The PDK used here is ASAP7 with modified .lib files: the timing, capacitance and power values were changed, while the .lef, .gds and wire RC files are unchanged. All results below are for the modified .lib, and differ from what the original PDK gives.

## src/rtl/pipe_ctrl_pkg.sv

```systemverilog
// pipe_ctrl_pkg: shared MDU cycle counts, unused-operand marker and MDU state encoding
package pipe_ctrl_pkg;
   localparam logic [3:0] MULT_CYCLES = 4'd5;
   localparam logic [3:0] DIV_CYCLES  = 4'd10;
   localparam logic [1:0] TUSE_NONE   = 2'd3;
   typedef enum logic {MDU_IDLE = 1'b0, MDU_BUSY = 1'b1} mdu_state_e;
endpackage

```

## src/rtl/mdu_busy_cnt.sv

```systemverilog
// mdu_busy_cnt: tracks multiply/divide occupancy with a down-counter so D-stage MDU ops can wait
module mdu_busy_cnt
   import pipe_ctrl_pkg::*;
(
   input  logic clk,
   input  logic reset,
   input  logic start_i,
   input  logic is_div_i,
   input  logic req_i,
   output logic busy_o
);
   mdu_state_e state_q, state_d;
   logic [3:0] cnt_q, cnt_d;
   // state and counter registers; reset overrides any start or flush
   always_ff @(posedge clk) begin
      if (reset) begin
         state_q <= MDU_IDLE;
         cnt_q   <= '0;
      end else begin
         state_q <= state_d;
         cnt_q   <= cnt_d;
      end
   end
   // a flushed start never launches; a running operation ignores new starts and flushes
   always_comb begin
      state_d = state_q;
      cnt_d   = cnt_q;
      if (state_q == MDU_BUSY) begin
         state_d = (cnt_q > 4'd1) ? MDU_BUSY : MDU_IDLE;
         cnt_d   = (cnt_q > 4'd1) ? cnt_q - 4'd1 : 4'd0;
      end else if (start_i && !req_i) begin
         state_d = MDU_BUSY;
         cnt_d   = is_div_i ? DIV_CYCLES : MULT_CYCLES;
      end
   end
   assign busy_o = (state_q == MDU_BUSY);
endmodule

```

## src/rtl/pipe_stall_ctrl.sv

```systemverilog
// pipe_stall_ctrl: D-stage stall/flush control from Tuse/Tnew hazards and MDU occupancy
// Optional MDU stall tracking is enabled by defining PIPE_MDU_STALL_EN.
module pipe_stall_ctrl
   import pipe_ctrl_pkg::*;
(
   input  logic       clk,
   input  logic       reset,
   input  logic       Req,
   input  logic [4:0] D_rs_addr,
   input  logic [4:0] D_rt_addr,
   input  logic [1:0] D_Tuse_rs,
   input  logic [1:0] D_Tuse_rt,
   input  logic [4:0] E_A3,
   input  logic [4:0] M_A3,
   input  logic [1:0] E_Tnew,
   input  logic [1:0] M_Tnew,
   input  logic       D_is_md,
   input  logic       E_md_start,
   input  logic       E_md_is_div,
   output logic       stall,
   output logic       PC_EN,
   output logic       F_D_REG_EN,
   output logic       D_E_REG_clr,
   output logic       md_busy
);
   logic rs_stall, rt_stall, data_stall, md_stall;
   // an unused operand (TUSE_NONE) can never be outrun by a 2-bit Tnew, so the gate only makes intent explicit
   assign rs_stall = (D_rs_addr != 5'd0) && (D_Tuse_rs != TUSE_NONE) &&
                     ((E_A3 == D_rs_addr && E_Tnew > D_Tuse_rs) || (M_A3 == D_rs_addr && M_Tnew > D_Tuse_rs));
   assign rt_stall = (D_rt_addr != 5'd0) && (D_Tuse_rt != TUSE_NONE) &&
                     ((E_A3 == D_rt_addr && E_Tnew > D_Tuse_rt) || (M_A3 == D_rt_addr && M_Tnew > D_Tuse_rt));
   assign data_stall = rs_stall || rt_stall;
`ifdef PIPE_MDU_STALL_EN
   mdu_busy_cnt u_mdu (
      .clk      (clk),
      .reset    (reset),
      .start_i  (E_md_start),
      .is_div_i (E_md_is_div),
      .req_i    (Req),
      .busy_o   (md_busy)
   );
   assign md_stall = D_is_md && (E_md_start || md_busy);
`else
   logic unused_md;
   assign unused_md = ^{clk, reset, D_is_md, E_md_start, E_md_is_div};
   assign md_busy   = 1'b0;
   assign md_stall  = 1'b0;
`endif
   // a pending flush must let the PC load the handler, so it overrides any hold
   assign stall       = !Req && (data_stall || md_stall);
   assign PC_EN       = !stall;
   assign F_D_REG_EN  = !stall;
   assign D_E_REG_clr = Req || stall;
endmodule

```

## config.mk

```make
export PLATFORM = asap7
export DESIGN_NAME = pipe_stall_ctrl
export DESIGN_NICKNAME = d
export VERILOG_FILES = /design/src/rtl/pipe_ctrl_pkg.sv /design/src/rtl/mdu_busy_cnt.sv /design/src/rtl/pipe_stall_ctrl.sv
export SDC_FILE = /design/constraint.sdc
export NUM_CORES = 1
export LEC_CHECK = 0
export BUFFER_PORTS_ARGS = -buffer_cell BUFx2_ASAP7_75t_R
export CAP_MARGIN = 5
export CORE_ASPECT_RATIO = 0.9
export CORE_MARGIN = 1
export CORE_UTILIZATION = 30
export CORNER = TC
export DETAILED_ROUTE_END_ITERATION = 16
export GPL_ROUTABILITY_DRIVEN = 0
export PLACE_DENSITY = 0.72
export SLEW_MARGIN = 5
export SYNTH_ARGS = -nofsm -noshare
export SYNTH_HDL_FRONTEND = slang
export SYNTH_HIERARCHICAL = 1
export SYNTH_MINIMUM_KEEP_SIZE = 0
export SYNTH_SLANG_ARGS = --single-unit
export TC_NLDM_LIB_FILES = /design/modified/asap7sc7p5t_AO_RVT_TT_nldm_211120.lib /design/modified/asap7sc7p5t_INVBUF_RVT_TT_nldm_220122.lib /design/modified/asap7sc7p5t_OA_RVT_TT_nldm_211120.lib /design/modified/asap7sc7p5t_SIMPLE_RVT_TT_nldm_211120.lib /design/modified/asap7sc7p5t_SEQ_RVT_TT_nldm_220123.lib
```

## constraint.sdc

```tcl
# times in ps, capacitances in fF
create_clock -name vclk -period 200
set_input_delay 30 -clock vclk [all_inputs]
set_output_delay 30 -clock vclk [all_outputs]
set_load 0.5 [all_outputs]
```

## asap7_excerpts/config.mk

```make
# Excerpt of asap7/config.mk
# A value set with ?= is a default, which the design's own settings replace.
export DONT_USE_CELLS          = *x1p*_ASAP7* *xp*_ASAP7*
export DONT_USE_CELLS          += SDF* ICG*
export MIN_ROUTING_LAYER       ?= M2
export MIN_CLK_ROUTING_LAYER   ?= M4
export MAX_ROUTING_LAYER       ?= M7
```

## asap7_excerpts/tech.lef

```lef
# Excerpt of asap7/lef/asap7_tech_1x_201209.lef
LAYER M1
  TYPE ROUTING ;
  DIRECTION VERTICAL ;
  PITCH 0.036 ;
  WIDTH 0.018 ;
END M1
LAYER M2
  TYPE ROUTING ;
  DIRECTION HORIZONTAL ;
  WIDTH 0.018 ;
  PITCH 0.045 0.036 ;
END M2
LAYER M3
  TYPE ROUTING ;
  DIRECTION VERTICAL ;
  PITCH 0.036 ;
  WIDTH 0.018 ;
END M3
LAYER M4
  TYPE ROUTING ;
  DIRECTION HORIZONTAL ;
  PITCH 0.048 ;
  WIDTH 0.024 ;
END M4
LAYER M5
  TYPE ROUTING ;
  DIRECTION VERTICAL ;
  PITCH 0.048 ;
  WIDTH 0.024 ;
END M5
LAYER M6
  TYPE ROUTING ;
  DIRECTION HORIZONTAL ;
  PITCH 0.064 ;
  WIDTH 0.032 ;
END M6
LAYER M7
  TYPE ROUTING ;
  DIRECTION VERTICAL ;
  PITCH 0.064 ;
  WIDTH 0.032 ;
  TYPE ROUTING ;
  DIRECTION VERTICAL ;
END M7
# Excerpt of asap7/lef/asap7sc7p5t_28_R_1x_220121a.lef
SITE asap7sc7p5t
  CLASS CORE ;
  SIZE 0.054 BY 0.270 ;
END asap7sc7p5t
```

## asap7_excerpts/setRC.tcl

```tcl
# Excerpt of asap7/setRC.tcl
# kohm/um and fF/um, for estimates until the routed wires are extracted.
set_layer_rc -layer M2 -resistance 4.62311E-02 -capacitance 1.84542E-01
set_layer_rc -layer M3 -resistance 3.63251E-02 -capacitance 1.53955E-01
set_layer_rc -layer M4 -resistance 2.03083E-02 -capacitance 1.89434E-01
set_layer_rc -layer M5 -resistance 1.93005E-02 -capacitance 1.71593E-01
set_layer_rc -layer M6 -resistance 1.18619E-02 -capacitance 1.76146E-01
set_layer_rc -layer M7 -resistance 1.25311E-02 -capacitance 1.47030E-01
set_wire_rc -signal -resistance 3.23151E-02 -capacitance 1.73323E-01
set_wire_rc -clock -resistance 5.13971E-02 -capacitance 1.44549E-01
```

## asap7_excerpts/modified/cells.lib

```liberty
/* modified .lib (not the original values) */
/* Excerpt of the modified library that the flow read. Cells: for some kinds of gate, the type with
   the most instances after synthesis of run 1. Some cells of the worst setup path after layout of
   run 1 are included. Some of that path's arcs have their delay table, with only the index points
   near the path's slews and loads. Where several tables fit an arc's edges, the slowest sets its
   delay; tables that set no delay on this path are left out. Further tables are examples, with
   their first few index points only. All files have the units and conditions of the first.
   Everything else is left out. */
/* /design/modified/asap7sc7p5t_AO_RVT_TT_nldm_211120.lib (modified) */
library (asap7sc7p5t_AO_RVT_TT_nldm_211120) {
  delay_model : table_lookup;
  capacitive_load_unit (1,ff);
  leakage_power_unit : "1pW";
  time_unit : "1ps";
  voltage_unit : "1V";
  nom_voltage : 0.7;
  lu_table_template (delay_template_7x7_x1) {
    variable_1 : input_net_transition;
    variable_2 : total_output_net_capacitance;
  }
  power_lut_template (power_template_7x7_x1) {
    variable_1 : input_transition_time;
    variable_2 : total_output_net_capacitance;
  }
  cell (AO22x2_ASAP7_75t_R) {
    area : 0.1458;
    leakage_power () {
      value : 144.361;
    }
    pin (Y) {
      direction : output;
      function : "(A1 * A2) + (B1 * B2)";
      max_capacitance : 92.16;
      timing () {
        related_pin : "A1";
        timing_sense : positive_unate;
        timing_type : combinational;
        when : "(A2 * !B1 * B2)";
        cell_rise (delay_template_7x7_x1) {
          index_1 ("5, 10, 20");
          index_2 ("1.44, 2.88");
          values ( \
            "16.653, 19.5204", \
            "17.546, 20.4109", \
            "19.322, 22.1825" \
          );
        }
      }
      internal_power () {
        related_pin : "B2";
        when : "(!A1 * !A2 * B1)";
        rise_power (power_template_7x7_x1) {
          index_1 ("5, 10");
          index_2 ("1.44, 2.88");
          values ( \
            "0.164936, 0.172997", \
            "0.16109, 0.168604" \
          );
        }
      }
    }
    pin (A1) {
      direction : input;
      capacitance : 0.49999;
      rise_capacitance : 0.49999;
      fall_capacitance : 0.498965;
    }
    pin (A2) {
      direction : input;
      capacitance : 0.547504;
      rise_capacitance : 0.541074;
      fall_capacitance : 0.547504;
    }
    pin (B1) {
      direction : input;
      capacitance : 0.535187;
      rise_capacitance : 0.535187;
      fall_capacitance : 0.526989;
    }
    pin (B2) {
      direction : input;
      capacitance : 0.573193;
      rise_capacitance : 0.573164;
      fall_capacitance : 0.573193;
    }
  }
}
/* /design/modified/asap7sc7p5t_INVBUF_RVT_TT_nldm_220122.lib (modified) */
library (asap7sc7p5t_INVBUF_RVT_TT_nldm_211120) {
  lu_table_template (delay_template_7x7_x1) {
    variable_1 : input_net_transition;
    variable_2 : total_output_net_capacitance;
  }
  cell (BUFx2_ASAP7_75t_R) {
    area : 0.0729;
    leakage_power () {
      value : 137.79;
    }
    pin (Y) {
      direction : output;
      function : "A";
      max_capacitance : 92.16;
    }
    pin (A) {
      direction : input;
      capacitance : 0.518251;
      rise_capacitance : 0.518251;
      fall_capacitance : 0.518203;
    }
  }
  cell (BUFx3_ASAP7_75t_R) {
    area : 0.08748;
    pin (Y) {
      direction : output;
      function : "A";
      max_capacitance : 92.16;
      timing () {
        related_pin : "A";
        timing_sense : positive_unate;
        timing_type : combinational;
        cell_fall (delay_template_7x7_x1) {
          index_1 ("5, 10, 20");
          index_2 ("1.44, 2.88, 5.76, 11.52");
          values ( \
            "12.8124, 14.5274, 17.4216, 22.5421", \
            "14.1163, 15.8361, 18.7292, 23.8671", \
            "16.9573, 18.662, 21.5391, 26.5466" \
          );
        }
      }
    }
    pin (A) {
      direction : input;
      capacitance : 0.610702;
      rise_capacitance : 0.610702;
      fall_capacitance : 0.610679;
    }
  }
  cell (INVx1_ASAP7_75t_R) {
    area : 0.04374;
    leakage_power () {
      value : 32.23;
    }
    pin (Y) {
      direction : output;
      function : "!A";
      max_capacitance : 46.08;
      timing () {
        related_pin : "A";
        timing_sense : negative_unate;
        timing_type : combinational;
        cell_rise (delay_template_7x7_x1) {
          index_1 ("5, 10");
          index_2 ("0.72, 1.44, 2.88");
          values ( \
            "5.66386, 8.06982, 12.7719", \
            "7.13348, 9.52504, 14.1966" \
          );
        }
      }
    }
    pin (A) {
      direction : input;
      capacitance : 0.700519;
      rise_capacitance : 0.700519;
      fall_capacitance : 0.700201;
    }
  }
}
/* /design/modified/asap7sc7p5t_OA_RVT_TT_nldm_211120.lib (modified) */
library (asap7sc7p5t_OA_RVT_TT_nldm_211120) {
  lu_table_template (delay_template_7x7_x1) {
    variable_1 : input_net_transition;
    variable_2 : total_output_net_capacitance;
  }
  cell (OAI21x1_ASAP7_75t_R) {
    area : 0.11664;
    leakage_power () {
      value : 133.081;
    }
    pin (Y) {
      direction : output;
      function : "(!A1 * !A2) + (!B)";
      max_capacitance : 46.08;
      timing () {
        related_pin : "A1";
        timing_sense : negative_unate;
        timing_type : combinational;
        cell_rise (delay_template_7x7_x1) {
          index_1 ("5, 10, 20");
          index_2 ("0.72, 1.44");
          values ( \
            "9.40176, 11.9951", \
            "10.7822, 13.4016", \
            "13.6456, 16.4009" \
          );
        }
      }
    }
    pin (A1) {
      direction : input;
      capacitance : 1.20139;
      rise_capacitance : 1.20139;
      fall_capacitance : 1.18481;
    }
    pin (A2) {
      direction : input;
      capacitance : 1.0287;
      rise_capacitance : 1.0287;
      fall_capacitance : 1.02862;
    }
    pin (B) {
      direction : input;
      capacitance : 1.35075;
      rise_capacitance : 1.34843;
      fall_capacitance : 1.35075;
    }
  }
}
/* /design/modified/asap7sc7p5t_SIMPLE_RVT_TT_nldm_211120.lib (modified) */
library (asap7sc7p5t_SIMPLE_RVT_TT_nldm_211120) {
  lu_table_template (delay_template_7x7_x1) {
    variable_1 : input_net_transition;
    variable_2 : total_output_net_capacitance;
  }
  power_lut_template (power_template_7x7_x1) {
    variable_1 : input_transition_time;
    variable_2 : total_output_net_capacitance;
  }
  cell (AND5x1_ASAP7_75t_R) {
    area : 0.11664;
    leakage_power () {
      value : 48.5329;
    }
    pin (Y) {
      direction : output;
      function : "(A * B * C * D * E)";
      max_capacitance : 368.64;
      timing () {
        related_pin : "C";
        timing_sense : positive_unate;
        timing_type : combinational;
        cell_rise (delay_template_7x7_x1) {
          index_1 ("5, 10");
          index_2 ("5.76, 11.52");
          values ( \
            "44.2698, 61.9169", \
            "45.1125, 62.7674" \
          );
        }
      }
      internal_power () {
        related_pin : "E";
        rise_power (power_template_7x7_x1) {
          index_1 ("5, 10");
          index_2 ("5.76, 11.52, 23.04");
          values ( \
            "0.0994495, 0.101851, 0.103124", \
            "0.0979574, 0.100376, 0.101764" \
          );
        }
      }
    }
    pin (A) {
      direction : input;
      capacitance : 0.623699;
      rise_capacitance : 0.621387;
      fall_capacitance : 0.623699;
    }
    pin (B) {
      direction : input;
      capacitance : 0.565871;
      rise_capacitance : 0.565871;
      fall_capacitance : 0.552946;
    }
    pin (C) {
      direction : input;
      capacitance : 0.564748;
      rise_capacitance : 0.564748;
      fall_capacitance : 0.550412;
    }
    pin (D) {
      direction : input;
      capacitance : 0.566489;
      rise_capacitance : 0.566489;
      fall_capacitance : 0.550873;
    }
    pin (E) {
      direction : input;
      capacitance : 0.611079;
      rise_capacitance : 0.611079;
      fall_capacitance : 0.594249;
    }
  }
  cell (MAJx2_ASAP7_75t_R) {
    area : 0.13122;
    leakage_power () {
      value : 176.977;
    }
    pin (Y) {
      direction : output;
      function : "(A * B) + (A * C) + (B * C)";
      max_capacitance : 92.16;
      timing () {
        related_pin : "A";
        timing_sense : positive_unate;
        timing_type : combinational;
        cell_rise (delay_template_7x7_x1) {
          index_1 ("5, 10, 20");
          index_2 ("1.44, 2.88, 5.76");
          values ( \
            "14.8284, 17.4597, 21.9273", \
            "15.8378, 18.4638, 22.9313", \
            "18.0512, 20.667, 25.1339" \
          );
        }
      }
    }
    pin (A) {
      direction : input;
      capacitance : 0.794832;
      rise_capacitance : 0.794348;
      fall_capacitance : 0.794832;
    }
    pin (B) {
      direction : input;
      capacitance : 1.49985;
      rise_capacitance : 1.48796;
      fall_capacitance : 1.49985;
    }
    pin (C) {
      direction : input;
      capacitance : 1.27548;
      rise_capacitance : 1.27548;
      fall_capacitance : 1.27438;
    }
  }
  cell (NAND2x1_ASAP7_75t_R) {
    area : 0.08748;
    leakage_power () {
      value : 74.8131;
    }
    pin (Y) {
      direction : output;
      function : "(!A) + (!B)";
      max_capacitance : 46.08;
      timing () {
        related_pin : "A";
        timing_sense : negative_unate;
        timing_type : combinational;
        cell_rise (delay_template_7x7_x1) {
          index_1 ("5, 10, 20");
          index_2 ("0.72, 1.44, 2.88");
          values ( \
            "7.99037, 10.2728, 14.7246", \
            "9.31123, 11.6686, 16.1055", \
            "12.128, 14.441, 18.9328" \
          );
        }
      }
    }
    pin (A) {
      direction : input;
      capacitance : 1.38626;
      rise_capacitance : 1.38626;
      fall_capacitance : 1.33556;
    }
    pin (B) {
      direction : input;
      capacitance : 1.38646;
      rise_capacitance : 1.38438;
      fall_capacitance : 1.38646;
    }
  }
  cell (NOR2x1_ASAP7_75t_R) {
    area : 0.08748;
    leakage_power () {
      value : 49.2377;
    }
    pin (Y) {
      direction : output;
      function : "(!A * !B)";
      max_capacitance : 46.08;
      timing () {
        related_pin : "A";
        timing_sense : negative_unate;
        timing_type : combinational;
        cell_rise (delay_template_7x7_x1) {
          index_1 ("5, 10, 20");
          index_2 ("0.72, 1.44");
          values ( \
            "7.12204, 9.27502", \
            "8.27587, 10.4459", \
            "10.1078, 12.5224" \
          );
        }
      }
    }
    pin (A) {
      direction : input;
      capacitance : 0.951292;
      rise_capacitance : 0.915556;
      fall_capacitance : 0.951292;
    }
    pin (B) {
      direction : input;
      capacitance : 0.966321;
      rise_capacitance : 0.966321;
      fall_capacitance : 0.963974;
    }
  }
  cell (OR2x2_ASAP7_75t_R) {
    area : 0.08748;
    pin (Y) {
      direction : output;
      function : "(A) + (B)";
      max_capacitance : 92.16;
      timing () {
        related_pin : "B";
        timing_sense : positive_unate;
        timing_type : combinational;
        cell_fall (delay_template_7x7_x1) {
          index_1 ("5, 10, 20, 40");
          index_2 ("1.44, 2.88");
          values ( \
            "21.8306, 25.1329", \
            "23.1348, 26.4216", \
            "26.2288, 29.5163", \
            "31.9355, 35.2722" \
          );
        }
      }
    }
    pin (A) {
      direction : input;
      capacitance : 0.663799;
      rise_capacitance : 0.64905;
      fall_capacitance : 0.663799;
    }
    pin (B) {
      direction : input;
      capacitance : 0.682201;
      rise_capacitance : 0.682201;
      fall_capacitance : 0.680622;
    }
  }
  cell (OR5x2_ASAP7_75t_R) {
    area : 0.13122;
    leakage_power () {
      value : 127.412;
    }
    pin (Y) {
      direction : output;
      function : "(A) + (B) + (C) + (D) + (E)";
      max_capacitance : 92.16;
    }
    pin (A) {
      direction : input;
      capacitance : 0.677408;
      rise_capacitance : 0.677408;
      fall_capacitance : 0.674599;
    }
    pin (B) {
      direction : input;
      capacitance : 0.615016;
      rise_capacitance : 0.599837;
      fall_capacitance : 0.615016;
    }
    pin (C) {
      direction : input;
      capacitance : 0.612601;
      rise_capacitance : 0.597154;
      fall_capacitance : 0.612601;
    }
    pin (D) {
      direction : input;
      capacitance : 0.614589;
      rise_capacitance : 0.598092;
      fall_capacitance : 0.614589;
    }
    pin (E) {
      direction : input;
      capacitance : 0.663113;
      rise_capacitance : 0.645441;
      fall_capacitance : 0.663113;
    }
  }
  cell (TIELOx1_ASAP7_75t_R) {
    area : 0.04374;
    leakage_power () {
      value : 0.894019;
    }
    pin (L) {
      direction : output;
      function : "0";
    }
  }
  cell (XNOR2x2_ASAP7_75t_R) {
    area : 0.16038;
    leakage_power () {
      value : 149.018;
    }
    pin (Y) {
      direction : output;
      function : "(A * B) + (!A * !B)";
      max_capacitance : 92.16;
      timing () {
        related_pin : "A";
        timing_sense : negative_unate;
        timing_type : combinational;
        when : "!B";
        cell_rise (delay_template_7x7_x1) {
          index_1 ("5, 10, 20");
          index_2 ("1.44, 2.88");
          values ( \
            "30.9591, 34.5093", \
            "32.3953, 35.9362", \
            "35.1065, 38.6436" \
          );
        }
      }
      internal_power () {
        related_pin : "B";
        when : "!A";
        rise_power (power_template_7x7_x1) {
          index_1 ("5, 10, 20");
          index_2 ("1.44, 2.88");
          values ( \
            "0.33299, 0.33832", \
            "0.330298, 0.335407", \
            "0.326333, 0.331442" \
          );
        }
      }
    }
    pin (A) {
      direction : input;
      capacitance : 1.30336;
      rise_capacitance : 1.29765;
      fall_capacitance : 1.30336;
    }
    pin (B) {
      direction : input;
      capacitance : 1.26007;
      rise_capacitance : 1.26007;
      fall_capacitance : 1.11993;
    }
  }
}
```

(results with the modified .lib)
# --- Use of the excerpt's cells after synthesis of run 1 ---
synth_cells_by_type:
  columns: ["cell", "count", "total_area_um2"]
  rows:
  - ["XNOR2x2", 20, 3.208]
  - ["INVx1", 6, 0.262]
  - ["AND5x1", 4, 0.467]
  - ["BUFx2", 3, 0.219]
  - ["AO22x2", 2, 0.292]
  - ["MAJx2", 2, 0.262]
  - ["OAI21x1", 2, 0.233]
  - ["NOR2x1", 2, 0.175]
  - ["OR5x2", 1, 0.131]
  - ["NAND2x1", 1, 0.087]
  - ["OR2x2", 1, 0.087]
  - ["TIELOx1", 1, 0.044]
  - ["types not in the excerpt (6)", 8, 0.919]
  - ["all cells", 53, 6.386]

# --- Worst setup path after layout of run 1, arc by arc ---
# Extracted parasitics: loads include the wires, and delays are computed at the effective capacitance, not at the whole load.
layout_path_start:
  kind: "input -> output"
  port_arrival_ps: 30.0
layout_path_arcs:
  columns: ["cell", "arc", "edge_in_out", "wire_delay_in_ps", "in_slew_ps", "fanout", "output_load_fF", "cell_delay_ps", "out_arrival_ps"]
  rows:
  - ["BUFx3", "A->Y", "fall->fall", 0.1, 0.2, 2, 2.93, 13.2, 43.3]
  - ["XNOR2x2", "A->Y", "fall->rise", 0.3, 8.9, 1, 0.61, 30.0, 73.6]
  - ["AND5x1", "C->Y", "rise->rise", 0.0, 9.5, 1, 0.59, 29.2, 102.8]
  - ["AO22x2", "A1->Y", "rise->rise", 0.0, 11.6, 1, 1.10, 17.1, 120.0]
  - ["AOI22x1", "B1->Y", "rise->fall", 0.1, 8.3, 2, 1.44, 9.1, 129.1]
  - ["OR2x2", "B->Y", "fall->fall", 0.1, 13.8, 2, 1.41, 24.2, 153.4]
  - ["BUFx3", "A->Y", "fall->fall", 0.1, 10.6, 1, 0.68, 13.4, 166.9]
layout_capture:
  t_arrival_ps: 166.9
  required_time_ps: 170.0
  slack_ps: 3.1

(results with the modified .lib)
==> run_results.csv, run 1 <==
group,metric,value,unit
worst_setup_path,path_class,"in2out",
detailed_routing,wl_per_cell,1.38,um
synth,synth_area,6.39,um2
grt,gr-usage-all-layers,4.44,%
finish,drive_gt1_share,75.0,%
detailed_routing,drc_errors,0,
pwr,power_density,3940,nW/um2
sta,max_freq,5080,MHz
worst_setup_path,critPathRequiredTime,170,ps
min_path,hp-class,"in2out",
synth,syn_nets,87,
cts,cts_hold_buffers,0,
finish,stdcell_count,114,
detailed_routing,first_pass_iters,2,
sta,slew_headroom,93.4,%
status,outcome,"completed",
floorplan,initial_core_util,32.8,%
synth,seq_area_frac_synth,0,%
sta,hold_viol,0,
finish,layout_commonest_cell,"XNOR2x2",
finish,design.seq.count,0,
finish,syn2layout_area_growth,63.5,%
worst_setup_path,crit_arrival,167,ps
pwr,ir_drop,0.000921,V
floorplan,num_rows,15,
detailed_routing,wl_m4,16,um
sta,finalMaxSlewViolations,0,
finish,fillerInstances,105,
sta,setup_viol,0,
worst_setup_path,start_kind,"input port",
sta,fin_crit_sh,98.5,%
finish,diodes,0,
worst_setup_path,cp_max_fo,2,
placed_design,dp_hpwl,153,um
placed_design,dp.cells,114,
synth,synth_top_area_share,50.2,%
detailed_routing,top_layer_used,"M5",
detailed_routing,dr_wl_m3,71,um
grt,grt-ovfl-total,0,
synth,synth.largest_area_cell,"XNOR2x2",
grt,grt_pass1_wl,263,um
detailed_routing,ant_nets,0,
detailed_routing,wl_m2,60,um
sta,min_period,197,ps
worst_setup_path,end_kind,"output pin",
floorplan,core-area,19.5,um2
synth,yosys_warnings,32,
floorplan,boundaryPins,39,
sta,holdWs,92.7,ps
run,cap_viol_max_count,0,
finish,post-route-util,53.6,%
grt,grt_max_degree,5,
finish,clock_buffers,0,
floorplan,dieArea,43.8,um2
finish,nets,120,
synth,synth_area_per_cell,0.120,um2
detailed_routing,vias_per_cell,5.04,
sta,worstMarginPinSlew,21.1,ps
grt,grt_pass1_vias,627,
placed_design,numPortBuffers,33,
pwr,p_leak,0.00766,uW
floorplan,die_h,6.38,um
finish,layout_common_cells,"20 x XNOR2x2, 11 x BUFx2, 9 x BUFx3",
detailed_routing,vias,574,
finish,multi_input_area,5.86,um2
floorplan,fp.dieW,6.86,um
detailed_routing,drtIter0Drc,1,
synth,syn_inst,53,
synth,yosysUniqueCellTypes,18,
detailed_routing,finalWirelength,157,um
finish,final-seq-area,0,um2
synth,synth_area_leaders,"XNOR2x2 50%, AND5x1 7.3%, AO22x2 4.6%, AO22x1 4.1%, INVx1 4.1%",
-- worst paths after layout --
path | slack [ps] | to | startpoint | cells after the start
setup / recovery | 3 | PC_EN | M_A3[2] | 7
hold / removal | 93 | stall | Req | 3
-- cell families (layout without fill, tap and decap cells) --
group           Yosys count  count (layout)  synth area share [%]
compound gates            9               9                  18.0
fa+ha+maj                 2               2                  4.11
xor+xnor                 20              20                  50.2
buf+inv                   9              40                  7.53
other cells               1               1                 0.685
simple gates             12              12                  19.4
-- metrics by stage --
| step | TNS, ps | power [uW] | setup slack [ps] | cell area [um2] |
|---|---|---|---|---|
| floorplan | 0 | 21.3 | 13.9 | 6.39 |
| global placement | -4.97 | 37.2 | -2.14 | 9.54 |
| detailed placement | -10.5 | 37.8 | -3.70 | 9.54 |
| CTS | -1.33 | 39.1 | -0.745 | 9.81 |
| global route | -0.191 | 43.1 | -0.111 | 10.4 |
| finish | 0 | 41.1 | 3.05 | 10.4 |
-- worst max-delay path: stages --
cell and delay (ps):
BUFx3 13, XNOR2x2 30, AND5x1 29, AO22x2 17, AOI22x1 9, OR2x2 24, BUFx3 13
-- timing repair --
action                                  CTS  global route
pin swaps                                15            24
endpoints found under the hold margin     0             0
setup buffers                             0             0
resized for setup                        16            26
gates cloned                              0             0
endpoints found under the setup margin    4             4
-- where the power goes --
part           internal [uW]  switching (uW)
clock network              0               0
logic                   23.0            18.1
registers                  0               0
-- cell type report --
type / count / area share [%]
multi-input cells: 43 / 56.1
tie cells: 1 / 0.419
inverters: 6 / 2.51
repair buffers: 34 / 32.5
well taps: 30 / 8.38
-- cells in the mapped netlist, drive strengths merged --
library cell	instances
INV	6
NOR2	2
AOI21	1
AND2	2
AND5	4
TIELO	1
AO22	4
BUF	3
OAI21	2
AOI22	1
OA21	1
OR2	1
MAJ	2
XNOR2	20
NAND2	1
OR5	2
-- routing by layer --
metal,track usage [%],vias up
M1,-,244
M3,8.64,38
M4,2.50,9
M6,0,0
M5,1.35,0
M7,0,-
M2,9.19,283
(Power assumes the default switching activity.)
==> run 2, diff against run 1 <==
--- a/config.mk
+++ b/config.mk
@@ -7,2 +7,3 @@
 export LEC_CHECK = 0
+export ABC_AREA = 1
 export BUFFER_PORTS_ARGS = -buffer_cell BUFx2_ASAP7_75t_R
@@ -15,3 +16,3 @@
 export GPL_ROUTABILITY_DRIVEN = 0
-export PLACE_DENSITY = 0.72
+export PLACE_DENSITY = 0.66
 export SLEW_MARGIN = 5
==> constraint.sdc (replaced) <==
# times in ps, capacitances in fF
create_clock -name vclk -period 200
set_input_delay 20 -clock vclk [all_inputs]
set_output_delay 20 -clock vclk [all_outputs]
set_load 0.5 [all_outputs]
(results with the modified .lib)
==> run 2 against run 1 <==
Against the previous run:
- die area rose by 40%
- cell count grew 54%
- critical endpoint is now D_E_REG_clr
- design area is 28% higher
- sequential share of layout area unchanged
- largest power group unchanged
- first-iteration DRC count rose by 100%
- maximum frequency increased by 17%
==> run_results.csv, run 2 <==
group,metric,value,unit
synth,yosysUniqueCellTypes,18,
finish,drive_gt1_share,37.5,%
synth,synth_area_per_cell,0.0954,um2
synth,synthSimpleGateAreaFrac,51.0,%
sta,tns,0,ps
detailed_routing,vias_per_cell,4.94,
finish,layout_common_cells,"33 x BUFx2, 20 x INVx1, 20 x NOR2x1",
pwr,total_power,53.1,uW
floorplan,num_rows,20,
cts,postCtsSetupRepairBufs,0,
synth,seq_area_frac_synth,0,%
worst_setup_path,cp_num_cells,11,
finish,clock_buffers,0,
pwr,power_frac_seq,0,%
synth,synth_xor_area_share,3.43,%
finish,nets,172,
synth,synth_top_area_share,22.9,%
synth,synthAdderAreaFrac,0,%
grt,gr-usage-all-layers,4.30,%
floorplan,boundaryPins,39,
pwr,p_leak,0.00698,uW
grt,grt-ovfl-total,0,
finish,design.seq.count,0,
detailed_routing,drtIter0Drc,2,
detailed_routing,finalWirelength,206,um
worst_setup_path,path_common_cell,"NOR2x2",
synth,synth_area,10.2,um2
floorplan,initial_core_util,31.0,%
sta,max_freq,5960,MHz
sta,hold_viol,0,
pwr,power.net_switching,35.4,uW
floorplan,dieArea,61.4,um2
pwr,p_clk_share,0,%
pwr,power_density,3980,nW/um2
min_path,hp-class,"in2out",
placed_design,numPortBuffers,33,
worst_setup_path,crit_start,"M_A3[1]",
detailed_routing,vias,869,
synth,yosys_warnings,32,
finish,stdcell_count,176,
pwr,p_comb_share,100.0,%
pwr,switching_share,66.7,%
sta,min_period,168,ps
worst_setup_path,critPathRequiredTime,180,ps
worst_setup_path,cp_max_fo,3,
sta,rsz0062_at_grt,"false",
placed_design,dp_hpwl,205,um
finish,diodes,0,
grt,grt_pass1_wl,356,um
detailed_routing,wl_per_cell,1.17,um
grt,grt_pass1_vias,954,
sta,slew_headroom,89.6,%
floorplan,fp.dieW,8.15,um
cts,cts_hold_buffers,0,
synth,synth_area_leaders,"AOI22x1 23%, NOR2x1 17%, NAND2x1 15%, INVx1 8.6%, NOR2x2 7.1%",
synth,synth.largest_area_cell,"AOI22x1",
run,cap_viol_max_count,0,
synth,yosys-top-cells-count,"20 x INVx1, 20 x NOR2x1, 17 x NAND2x1",
synth,syn_inst,107,
worst_setup_path,slowest_stage,"NOR2x2",
finish,syn2layout_area_growth,30.7,%
detailed_routing,first_pass_iters,2,
finish,layout_commonest_cell,"BUFx2",
sta,finalMaxSlewViolations,0,
finish,final-seq-area,0,um2
pwr,internal_power,17.7,uW
synth,synth_compound_area_share,28.0,%
sta,setup_viol,0,
floorplan,core-area,33.0,um2
worst_setup_path,end_kind,"output pin",
synth,syn_nets,141,
grt,grt_max_degree,6,
pwr,ir_drop,0.000602,V
worst_setup_path,cp_cell_sequence,"BUFx2, INVx2, NOR2x2, NOR2x2, NAND2x1, NOR2x1, NAND2x1, AOI21x1, NOR2x2, NAND2x2, BUFx2",
sta,fin_crit_sh,83.9,%
worst_setup_path,path_class,"in2out",
sta,worstMarginPinSlew,33.2,ps
worst_setup_path,crit_buf_inv,3,
detailed_routing,drc_errors,0,
finish,post-route-util,40.5,%
detailed_routing,ant_nets,0,
cts,cts_resized,0,
status,outcome,"completed",
finish,fillerInstances,203,
synth,synth_comb_area_leader,"simple AND/OR/NAND/NOR gates",
min_path,worstHoldPathCells,3,
placed_design,dp.cells,176,
worst_setup_path,max_stage_delay,17,ps
worst_setup_path,crit_arrival,148,ps
worst_setup_path,start_kind,"input port",
min_path,hp-start,"Req",
floorplan,die_h,7.53,um
worst_setup_path,crit_family,"simple AND/OR/NAND/NOR gates",
run 2: cell types whose count changed after synthesis, moves of 5 or more:
cell / previous run / this run
AOI22x1: 1 / 16
INVx1: 6 / 20
INVx2: 0 / 5
NAND2x1: 1 / 17
NOR2x1: 2 / 20
NOR2x2: 0 / 5
XNOR2x2: 20 / 0
run 2: kinds of logic (layout without fill, tap and decap cells):
kind of cell / Yosys count / after routing
buffers and inverters: 31 / 60
AND/OR/NAND/NOR: 53 / 53
XOR/XNOR: 2 / 2
AO/OA/AOI/OAI: 20 / 20
other: 1 / 1
run 2: path summary, 6_finish.rpt:
kind | slack, ps | end
worst max-delay path | 32 | D_E_REG_clr
worst min-delay path | 72 | stall
run 2: metrics by stage:
step           setup WS [ps]  hold WS [ps]  cell area (um2)
6_report                32.2          72.2             13.3
3_5_place_dp            31.8          72.4             13.3
2_1_floorplan           61.0          44.1             10.2
3_3_place_gp            33.2          72.1             13.3
4_1_cts                 31.3          72.5             13.3
5_1_grt                 26.7          73.6             13.3
run 2: tightest hold or removal path, delay by kind of cell:
| family | cells | cell delay, ps |
|---|---|---|
| simple gates | 1 | 6 |
| buf+inv | 2 | 26 |
run 2: cell type report:
class                           count  area (um2)  area share (%)
Multi-Input combinational cell     75        8.41            63.1
Tie cell                            1      0.0437           0.328
Inverter                           27        1.31            9.84
Timing Repair Buffer               33        2.41            18.0
Tap cell                           40        1.17            8.74
run 2: power groups by stage:
stage	Clock [uW]	Sequential (uW)	Combinational, uW
2_1_floorplan	0	0	35.2
3_3_place_gp	0	0	53.1
3_5_place_dp	0	0	53.6
4_1_cts	0	0	53.7
5_1_grt	0	0	56.1
6_report	0	0	53.1
run 2: metal layers:
metal	up-vias	wire (um)	track usage, %
M1	385	-	-
M5	0	15	1.27
M6	0	0	0
M2	429	80	9.74
M4	16	17	1.08
M7	-	0	0
M3	39	92	8.83
==> run 3, diff against run 2 <==
ABC_AREA = 0   (was 1)
PLACE_DENSITY = 0.74   (was 0.66)
clock period = 150 ps   (was 200 ps; I/O delays follow)
(results with the modified .lib)
==> run 3 against run 2 <==
Against the previous run:
- the flow now finishes with violations (setup timing)
- combinational power rose by 18%
- flip-flop and latch count did not move
- wire length fell by 9.2%
- non-clock buffer count rose by 2
- global-route usage rose by 0.56 points
- via count fell by 32%
- sequential share of layout area did not move
- worst setup slack got worse by 48 ps
- critical path type unchanged
- critical endpoint is now PC_EN
- highest routed layer unchanged
==> run_results.csv, run 3 (synthesis results as in run 1) <==
group,metric,value,unit
finish,post-route-util,61.3,%
floorplan,dieArea,43.8,um2
grt,grt_max_degree,5,
sta,holdWs,61.5,ps
status,outcome,"finished with violations",
detailed_routing,drtIter0Drc,8,
finish,layout_common_cells,"20 x XNOR2x2, 9 x BUFx2, 8 x BUFx12f",
detailed_routing,vias_per_cell,5.17,
worst_setup_path,critPathRequiredTime,135,ps
pwr,switching_share,39.8,%
cts,cts_hold_buffers,0,
worst_setup_path,cp_max_fo,2,
pwr,power_frac_seq,0,%
min_path,hp-class,"in2out",
sta,setup_slack,-15.7,ps
grt,grt-ovfl-total,0,
finish,nets,121,
finish,design.seq.count,0,
detailed_routing,vias,594,
worst_setup_path,start_kind,"input port",
status,failed_checks,"setup timing",
run,cap_viol_max_count,0,
pwr,p_clk_share,0,%
detailed_routing,drc_errors,0,
pwr,power.net_switching,25.0,uW
floorplan,boundaryPins,39,
pwr,p_comb_share,100.0,%
sta,fin_crit_sh,110,%
finish,fillerInstances,95,
finish,multi_input_area,5.86,um2
sta,max_freq,6040,MHz
grt,grt_pass1_wl,291,um
floorplan,num_rows,15,
pwr,internal_power,37.8,uW
finish,layout_commonest_cell,"XNOR2x2",
worst_setup_path,crit_arrival,151,ps
sta,hold_viol,0,
sta,setup_viol,4,
finish,syn2layout_area_growth,86.8,%
sta,worstMarginPinSlew,21.3,ps
pwr,ir_drop,0.00142,V
floorplan,core-area,19.5,um2
grt,grt_pass1_vias,611,
sta,min_period,166,ps
finish,drive_gt1_share,75.3,%
sta,slew_headroom,93.4,%
finish,clock_buffers,0,
detailed_routing,first_pass_iters,2,
finish,diodes,0,
placed_design,dp_hpwl,152,um
sta,rsz0062_at_grt,"true",
placed_design,numPortBuffers,33,
floorplan,initial_core_util,32.8,%
pwr,p_leak,0.0104,uW
sta,finalMaxSlewViolations,0,
finish,final-seq-area,0,um2
sta,tns,-58.1,ps
detailed_routing,finalWirelength,187,um
worst_setup_path,end_kind,"output pin",
floorplan,die_h,6.38,um
detailed_routing,wl_per_cell,1.63,um
detailed_routing,ant_nets,0,
worst_setup_path,path_class,"in2out",
floorplan,fp.dieW,6.86,um
grt,gr-usage-all-layers,4.86,%
pwr,power_density,5270,nW/um2
run 3: routing by layer:
layer / share of wire [%] / vias to the layer above / wire (um) / GRT usage, %
M3: 47 / 45 / 88 / 9.29
M6: 0 / 0 / 0 / 0
M1: - / 246 / - / -
M2: 39 / 298 / 72 / 11.4
M7: 0 / - / 0 / 0
M4: 12 / 5 / 22 / 2.32
M5: 1.6 / 0 / 3 / 0.577
run 3: layout make-up:
| cell class | count | share of cell area [%] |
|---|---|---|
| Inverter | 6 | 2.20 |
| Tie cell | 1 | 0.367 |
| Timing Repair Buffer | 35 | 41.0 |
| Multi-Input combinational cell | 43 | 49.1 |
| Tap cell | 30 | 7.33 |
run 3: power by group through the flow:
stage	clock network [uW]	registers [uW]	logic, uW
after global routing	0	0	65.4
after floorplan	0	0	28.4
final	0	0	62.8
after global placement	0	0	50.3
after detailed placement	0	0	50.9
after CTS	0	0	57.3
run 3: worst paths after layout:
check / start / endpoint / slack (ps) / depth (start not counted)
min: Req / stall / 62 / 3
max: E_A3[1] / PC_EN / -16 / 7
run 3: critical path: stages:
cell     delay [ps]
BUFx12f          10
XNOR2x2          29
AND5x1           31
AO22x2           17
AOI22x1           9
OR2x2            24
BUFx3            13
run 3: what timing repair did:
item,4_1_cts,5_1_grt
setup endpoints to repair,4,4
resized for setup,49,18
setup buffers,0,0
pin swaps,24,18
run 3: metrics by stage:
stage	power [uW]	cells	cell area [um2]	worst slack, ps
final	62.8	115	11.9	-15.7
after global routing	65.4	115	11.9	-19.2
after CTS	57.3	115	10.9	-15.9
after detailed placement	50.9	115	9.62	-22.5
after global placement	50.3	115	9.62	-21.6
after floorplan	28.4	53	6.39	-5.96
